===== src/rtl/cute_key_sequencer.sv =====
// Cute-Lock key sequencer: stores NUM_KEYS keys and presents the one matching the
// locked FSM's current time window, tracking its counter from a shared sync pulse.
module cute_key_sequencer #(
   parameter int KEY_W    = 12,
   parameter int NUM_KEYS = 4,
   parameter int WINDOW   = 5
) (
   input  logic                                  clk,
   input  logic                                  rst,
   input  logic                                  cfg_we,
   input  logic [$clog2(NUM_KEYS)-1:0]           cfg_idx,
   input  logic [KEY_W-1:0]                      cfg_key,
   output logic                                  cfg_err,
   input  logic                                  arm,
   input  logic                                  sync,
   output logic                                  armed,
   output logic [$clog2(NUM_KEYS)-1:0]           win_idx,
   output logic [$clog2(NUM_KEYS*WINDOW)-1:0]    phase,
   output logic [KEY_W-1:0]                      key_out
);

   localparam int P     = NUM_KEYS * WINDOW;
   localparam int IDX_W = $clog2(NUM_KEYS);
   localparam int PH_W  = $clog2(P);
   localparam int CNT_W = (WINDOW > 1) ? $clog2(WINDOW) : 1;
   localparam logic [IDX_W-1:0] IDX_LAST = IDX_W'(NUM_KEYS - 1);
   localparam logic [PH_W-1:0]  PH_LAST  = PH_W'(P - 1);
   localparam logic [CNT_W-1:0] CNT_LAST = CNT_W'(WINDOW - 1);

   typedef enum logic [1:0] {ST_IDLE, ST_SYNC, ST_RUN} state_t;

   state_t             state, state_nxt;
   logic [KEY_W-1:0]   keys [NUM_KEYS];
   logic [CNT_W-1:0]   cnt, cnt_nxt;
   logic [PH_W-1:0]    phase_nxt;
   logic [IDX_W-1:0]   win_nxt;
   logic [KEY_W-1:0]   key_nxt;
   logic               idx_ok, wr_ok, err_nxt;

   assign idx_ok = (int'(cfg_idx) < NUM_KEYS);
   assign wr_ok  = cfg_we && idx_ok && (state == ST_IDLE);
   assign armed  = (state == ST_RUN);

   always_comb begin
      state_nxt = state;
      phase_nxt = '0;
      cnt_nxt   = '0;
      win_nxt   = '0;
      key_nxt   = '0;
      err_nxt   = cfg_we && !wr_ok;
      case (state)
         ST_IDLE: begin
            if (arm) state_nxt = ST_SYNC;
         end
         ST_SYNC: begin
            if (!arm) begin
               state_nxt = ST_IDLE;
            end else if (sync) begin
               state_nxt = ST_RUN;
               key_nxt   = keys[0];
            end
         end
         ST_RUN: begin
            // arm=0 outranks sync, which outranks normal counting
            if (!arm) begin
               state_nxt = ST_IDLE;
            end else if (sync) begin
               key_nxt = keys[0];
            end else begin
               phase_nxt = (phase == PH_LAST) ? '0 : phase + PH_W'(1);
               if (cnt == CNT_LAST) begin
                  cnt_nxt = '0;
                  win_nxt = (win_idx == IDX_LAST) ? '0 : win_idx + IDX_W'(1);
               end else begin
                  cnt_nxt = cnt + CNT_W'(1);
                  win_nxt = win_idx;
               end
               key_nxt = keys[win_nxt];
            end
         end
         default: state_nxt = ST_IDLE;
      endcase
   end

   always_ff @(posedge clk) begin
      if (rst) begin
         state   <= ST_IDLE;
         phase   <= '0;
         cnt     <= '0;
         win_idx <= '0;
         key_out <= '0;
         cfg_err <= 1'b0;
      end else begin
         state   <= state_nxt;
         phase   <= phase_nxt;
         cnt     <= cnt_nxt;
         win_idx <= win_nxt;
         key_out <= key_nxt;
         cfg_err <= err_nxt;
      end
   end

   // Key storage is wiped on reset so a stale key never survives a lock reset
   always_ff @(posedge clk) begin
      if (rst) begin
         for (int i = 0; i < NUM_KEYS; i++) keys[i] <= '0;
      end else if (wr_ok) begin
         keys[cfg_idx] <= cfg_key;
      end
   end

endmodule


===== config.mk =====
export PLATFORM = ihp-sg13g2
export DESIGN_NAME = cute_key_sequencer
export DESIGN_NICKNAME = d
export VERILOG_FILES = /design/src/rtl/cute_key_sequencer.sv
export SDC_FILE = /design/constraint.sdc
export NUM_CORES = 1
export LEC_CHECK = 0
export BUFFER_PORTS_ARGS = -buffer_cell sg13g2_buf_2
export CAP_MARGIN = 30
export CORE_ASPECT_RATIO = 0.8
export CORE_MARGIN = 20
export CORE_UTILIZATION = 55
export CTS_CLUSTER_DIAMETER = 40
export CTS_CLUSTER_SIZE = 5
export DETAILED_ROUTE_END_ITERATION = 10
export GPL_TIMING_DRIVEN = 0
export PLACE_DENSITY = 0.77
export SYNTH_ARGS = -nofsm -noshare
export SYNTH_HDL_FRONTEND = slang
export SYNTH_SLANG_ARGS = --single-unit
export TNS_END_PERCENT = 20

===== constraint.sdc =====
create_clock -name clk -period 2.7 [get_ports clk]
set_clock_uncertainty 0.15 [all_clocks]
set_input_delay 0.675 -clock clk [delete_from_list [all_inputs] [get_ports clk]]
set_output_delay 0.675 -clock clk [all_outputs]
set_load 0.02 [all_outputs]

# Yosys cells after proc, flatten, opt, wreduce, memory -nomap -nowiden
# Memories as Yosys holds them, arrays and structs flattened.
# Index checks and enable logic that the tools add are counted.
dict set report op_classes {
  add_sub_neg 3
  mul 0
  n_div 0
  magnitude_cmp 0
  eq_ne 8
  shift 0
  mux 23
  bitwise_logic 2
  n_reduce_logical 9
}
# cell count
set ops {}
lappend ops {{$mux 12} 5}
lappend ops {{$pmux 12 s2} 1}
lappend ops {{$mux 2} 10}
lappend ops {{$reduce_or 12->1} 1}
lappend ops {{$reduce_or 5->1} 2}
lappend ops {{$mux 1} 6}
lappend ops {{$pmux 2 s3} 1}
lappend ops {{$add 5x1->5 const B} 1}
lappend ops {{$eq 5x5->1 const B} 1}
lappend ops {{$eq 2x2->1 const B} 2}
lappend ops {{$ne 2x2->1 const B} 2}
lappend ops {{$reduce_or 4->1} 1}
lappend ops {{$add 3x1->3 const B} 1}
lappend ops {{$eq 3x3->1 const B} 1}
lappend ops {{$ne 3x3->1 const B} 1}
lappend ops {{$reduce_and 3->1} 1}
lappend ops {{$add 2x1->2 const B} 1}
lappend ops {{$eq 2x1->1 const B} 1}
lappend ops {{$logic_and 1x1->1} 2}
lappend ops {{$logic_not 2->1} 1}
lappend ops {{$not 1->1} 2}
lappend ops {{$logic_not 1->1} 1}
dict set report totals {
  reg_bits 25
  latch_bits 0
  mem_bits_rw 48
  romBits 0
  in_bits 19
  out_inout_bits 21
  word_cells 52
  n_memories 1
}
# name depth width rd rd_clocked_by_memory_dff wr line
set mem_list {}
lappend mem_list {keys 4 12 2 0 4 33} ;# logic [KEY_W-1:0] keys [NUM_KEYS];

# Depth between registers and ports, before layout
# An unclocked memory read counts as a cell.
dict set report depth {
  word_depth 10
  depth_mapped 8
  depth_no_buf 5
}

# Least setup slack after synthesis
# OpenSTA, ideal clock, no wires.
dict set report synth_path {
  path_kind {input to register}
  start {input arm}
  end {register key_out[1]}
  setup_ps 119
  arrival_ps 1345
  required_time_ps 2431
  path_slack_ps 1086
  cell_stages 7
  n_path_buf 2
  path_cell_list {nor2b_1 > nand3b_1 > buf_4 > a21oi_2 > buf_2 > o21ai_1 > nand3_1}
}
dict set report synth_between {
  elab_chain_len 2
  word_cells_on_any_way 3
  cone_classes {mux: 3}
}
# element line
set synth_lines {}
lappend synth_lines {{start: declaration} 14} ;# input logic arm,
lappend synth_lines {{$mux 12, on equally long branches} {65, 56}}
lappend synth_lines {{$pmux 12 s2 *} 51} ;# case (state)
lappend synth_lines {{end signal: assignment} 98} ;# key_out <= key_nxt;
lappend synth_lines {{end: declaration} 19} ;# output logic [KEY_W-1:0] key_out
# Mark *: on every way between the ends. The rest lies on a longest branch, timed or not.
# A chain may end at the register's enable or synchronous reset.

# Worst setup path in the final report
dict set report layout_path {
  start {input arm}
  end {register key_out[5]}
}
# Same word-level chain as after synthesis.

==> key figures <==
Place
  – Dpl cells: between 500 and 600
  – Hpwl dp: 10.3 mm
  – Gpl congestion: 0.470
  – IO Port Bufs: 39

Timing
  – Pins Over Slew Limit: 0
  – Max-fanout violation count: 1
  – Fmax: around 530 MHz
  – Period Utilization, post-route: 69.7%
  – RSZ-0062 raised after global routing: no
  – Final setup fails: 0
  – Slew margin rel.: approximately 87%
  – Sum of negative setup slack: 0 ns
  – Endpoints failing hold: 0
  – Worst Max-Slew Pin Slew: roughly 0.34 ns
  – Fin crit period: about 1.9 ns
  – Hold Slack: 0.136 ns

Clock tree
  – CTS HTree Levels: 4
  – TritonCTS buffer count: 17
  – Post-CTS resize count: 0
  – Root Driver: buf_4
  – Clock sinks: between 70 and 80
  – Clock latency on the worst-skew pair: around 0.33 ns
  – Post-CTS Hold Buffers: 0
  – CTS clk-pin slew, worst paths: roughly 0.030 ns
  – Setup Buffers After CTS: 0
  – Max clock buf depth: 2
  – CTS tree: done

Yosys
  – Gate count of the mapped netlist: 397
  – Warnings, synthesis: 1
  – Post-synthesis sequential area ratio: between 50% and 60%
  – Synthesized cell area: roughly 6700 sq um
  – Post-Syn Area per Cell: 16.9 sq um
  – Primary FF master, synth: dfrbpq_1
  – Yosys cell types: 28
  – Synth Register Bits: between 70 and 80

Die
  – Die Wd: 163 microns
  – Tapcells: 0
  – Initial core utilization: 57.7%
  – Cell Rows: 25
  – Core area: around 12000 sq um
  – Die area: 22700 sq um
  – Die height: about 140 microns
  – Top Ports: 40

Route
  – WL/cell: approximately 24 microns
  – Drt pass-1 iters: 4
  – Via count: 3051
  – Vias/cell: about 5.5
  – DRC: 0
  – Antenna viol nets, final: 0
  – Final wirelength: ~13 mm
  – Iter 0 DRT Violations: around 140

Critical path
  – Critical-path cell list: buf_2 > nor2b_1 > nand3b_1 > buf_4 > buf_1 > a21oi_2 > buf_2 > buf_1 > o21ai_1 > nand3_1
  – Worst path bufs/invs: 5
  – Element type at the critical path start: primary input
  – Critical path data required time: around 2.8 ns
  – Setup crit end kind: flip-flop
  – CP top delay family: buffers and inverters
  – Critical path's slowest cell: nor2b_1
  – Setup Crit Path Kind: primary input to flip-flop
  – Worst Path Max Fanout: 8
  – Arr. time, crit path: 1.94 ns
  – Max incr delay on CP: 0.19 ns

Final layout
  – Nets: 571
  – Fin cells: around 560
  – Ratio of cells with drive above 1 in the final layout: a little over an eighth
  – Antenna fix cells: 0
  – Area delta synth->final: 22.2%
  – Core Util, Final: a little over two thirds

Global route
  – Largest net degree at the start of global routing: 17
  – GRT Overall Usage: 8.24%
  – Initial antenna violation count: 0
  – Vias in the first global route: 3254
  – First-pass GRT wire length: just over 20 mm
  – GRT overflow: 0

Pwr
  – Pleak: 258 nW
  – Pwr/cell area: about 290 nW/um^2
  – Worst IR Drop VDD: around 3.6 mV

Job
  – Maxcap violations: 0

Outcome
  – Violated checks: max-fanout violations
  – Outcome: finished, violations left

Min path
  – Worst min path class: flip-flop to flip-flop
-- per-stage QoR --
step | total power, W | setup WS (ns) | instance area [sq um]
floorplan | 0.00158 | 1.09 | 7220
global placement | 0.00161 | 0.817 | 7570
detailed placement | 0.00162 | 0.492 | 7750
CTS | 0.00236 | 0.834 | 8180
global route | 0.00242 | 0.715 | 8180
finish | 0.00235 | 0.817 | 8180
-- routing by layer --
layer	wire length (microns)	global-route usage (%)
Metal5	0	0
Metal4	330	0.159
Metal3	6040	14.0
Metal2	6730	19.3
-- power by group --
part           internal (W)  switching (W)
registers           0.00150     0.00000896
logic             0.0000376      0.0000569
clock network      0.000454       0.000295
total               0.00199       0.000360
-- worst register-to-register path, stage delays in order, from the launching register on --
cell and delay (ns):
dfrbpq_1 0.21, nand2b_1 0.17, o21ai_1 0.13, buf_2 0.12
buf_4 0.10, buf_1 0.18, buf_8 0.13, buf_1 0.17
a21oi_1 0.11, o21ai_1 0.10, nand3_1 0.12
-- final timing paths --
path / from / end / slack [ns] / cells past startpoint
hold reg to reg: keys[3][7]$_DFFE_PP_ / keys[3][7]$_DFFE_PP_ / 0.14 / 2
setup reg to reg: cnt[1]$_SDFF_PP0_ / key_out[5]$_SDFF_PP0_ / 0.86 / 10
setup / recovery: arm / key_out[5]$_SDFF_PP0_ / 0.82 / 10
hold / removal: keys[3][7]$_DFFE_PP_ / keys[3][7]$_DFFE_PP_ / 0.14 / 2
-- state kept, by name, indices dropped and copies added (netlist names) --
name and count:
cfg_err 1, cnt 3, key_out 12, keys 48
phase 5, state 2, win_idx 2
-- cells by family after synthesis --
kind of cell	count (synthesis)	synth area share, %
AOI/OAI and AO/OA	83	11.3
xor gates and xnor gates	4	0.867
buffers and inverters	53	6.15
DFF	73	53.4
muxes	24	6.50
other	1	0.108
and+or+nand+nor	159	21.6
-- layout make-up --
type,count,area [sq um]
Buffer,27,270
Clock inverter,7,38.1
Fill cell,562,3430
Tie cell,73,530
Timing Repair Buffer,64,535
Sequential cell,73,3580
Clock buffer,17,392
Multi-Input combinational cell,270,2700
Inverter,26,142
-- cell usage after synthesis, types with 12 or more instances --
| cell | n | area, sq um |
|---|---|---|
| nand2_1 | 51 | 370 |
| nand3_1 | 13 | 118 |
| inv_1 | 26 | 142 |
| o21ai_1 | 54 | 490 |
| and3_1 | 25 | 318 |
| nor2_1 | 22 | 160 |
| nand2b_1 | 15 | 136 |
| buf_1 | 12 | 87.1 |
| nor2b_1 | 18 | 163 |
| a21oi_1 | 28 | 254 |
| mux2_1 | 24 | 435 |
| dfrbpq_1 | 73 | 3580 |
-- cell usage in the layout, fill, tap and decap left out --
| cell | n |
|---|---|
| dfrbpq_1 | 73 |
| tiehi | 73 |
| o21ai_1 | 54 |
| nand2_1 | 51 |
| buf_2 | 47 |
| buf_1 | 37 |
| inv_1 | 33 |
| a21oi_1 | 28 |
| and3_1 | 25 |
| mux2_1 | 24 |
| nor2_1 | 22 |
| nor2b_1 | 18 |
| buf_8 | 17 |
| nand2b_1 | 15 |
| nand3_1 | 13 |
| buf_4 | 7 |
| nand3b_1 | 4 |
| xnor2_1 | 3 |
| nor3_1 | 3 |
| or3_1 | 2 |
| nor2b_2 | 1 |
| or2_1 | 1 |
| nor2_2 | 1 |
| and4_1 | 1 |
| xor2_1 | 1 |
| a21oi_2 | 1 |
| nand4_1 | 1 |
| nor4_2 | 1 |
Note: power is estimated with default switching activity, not from simulation.
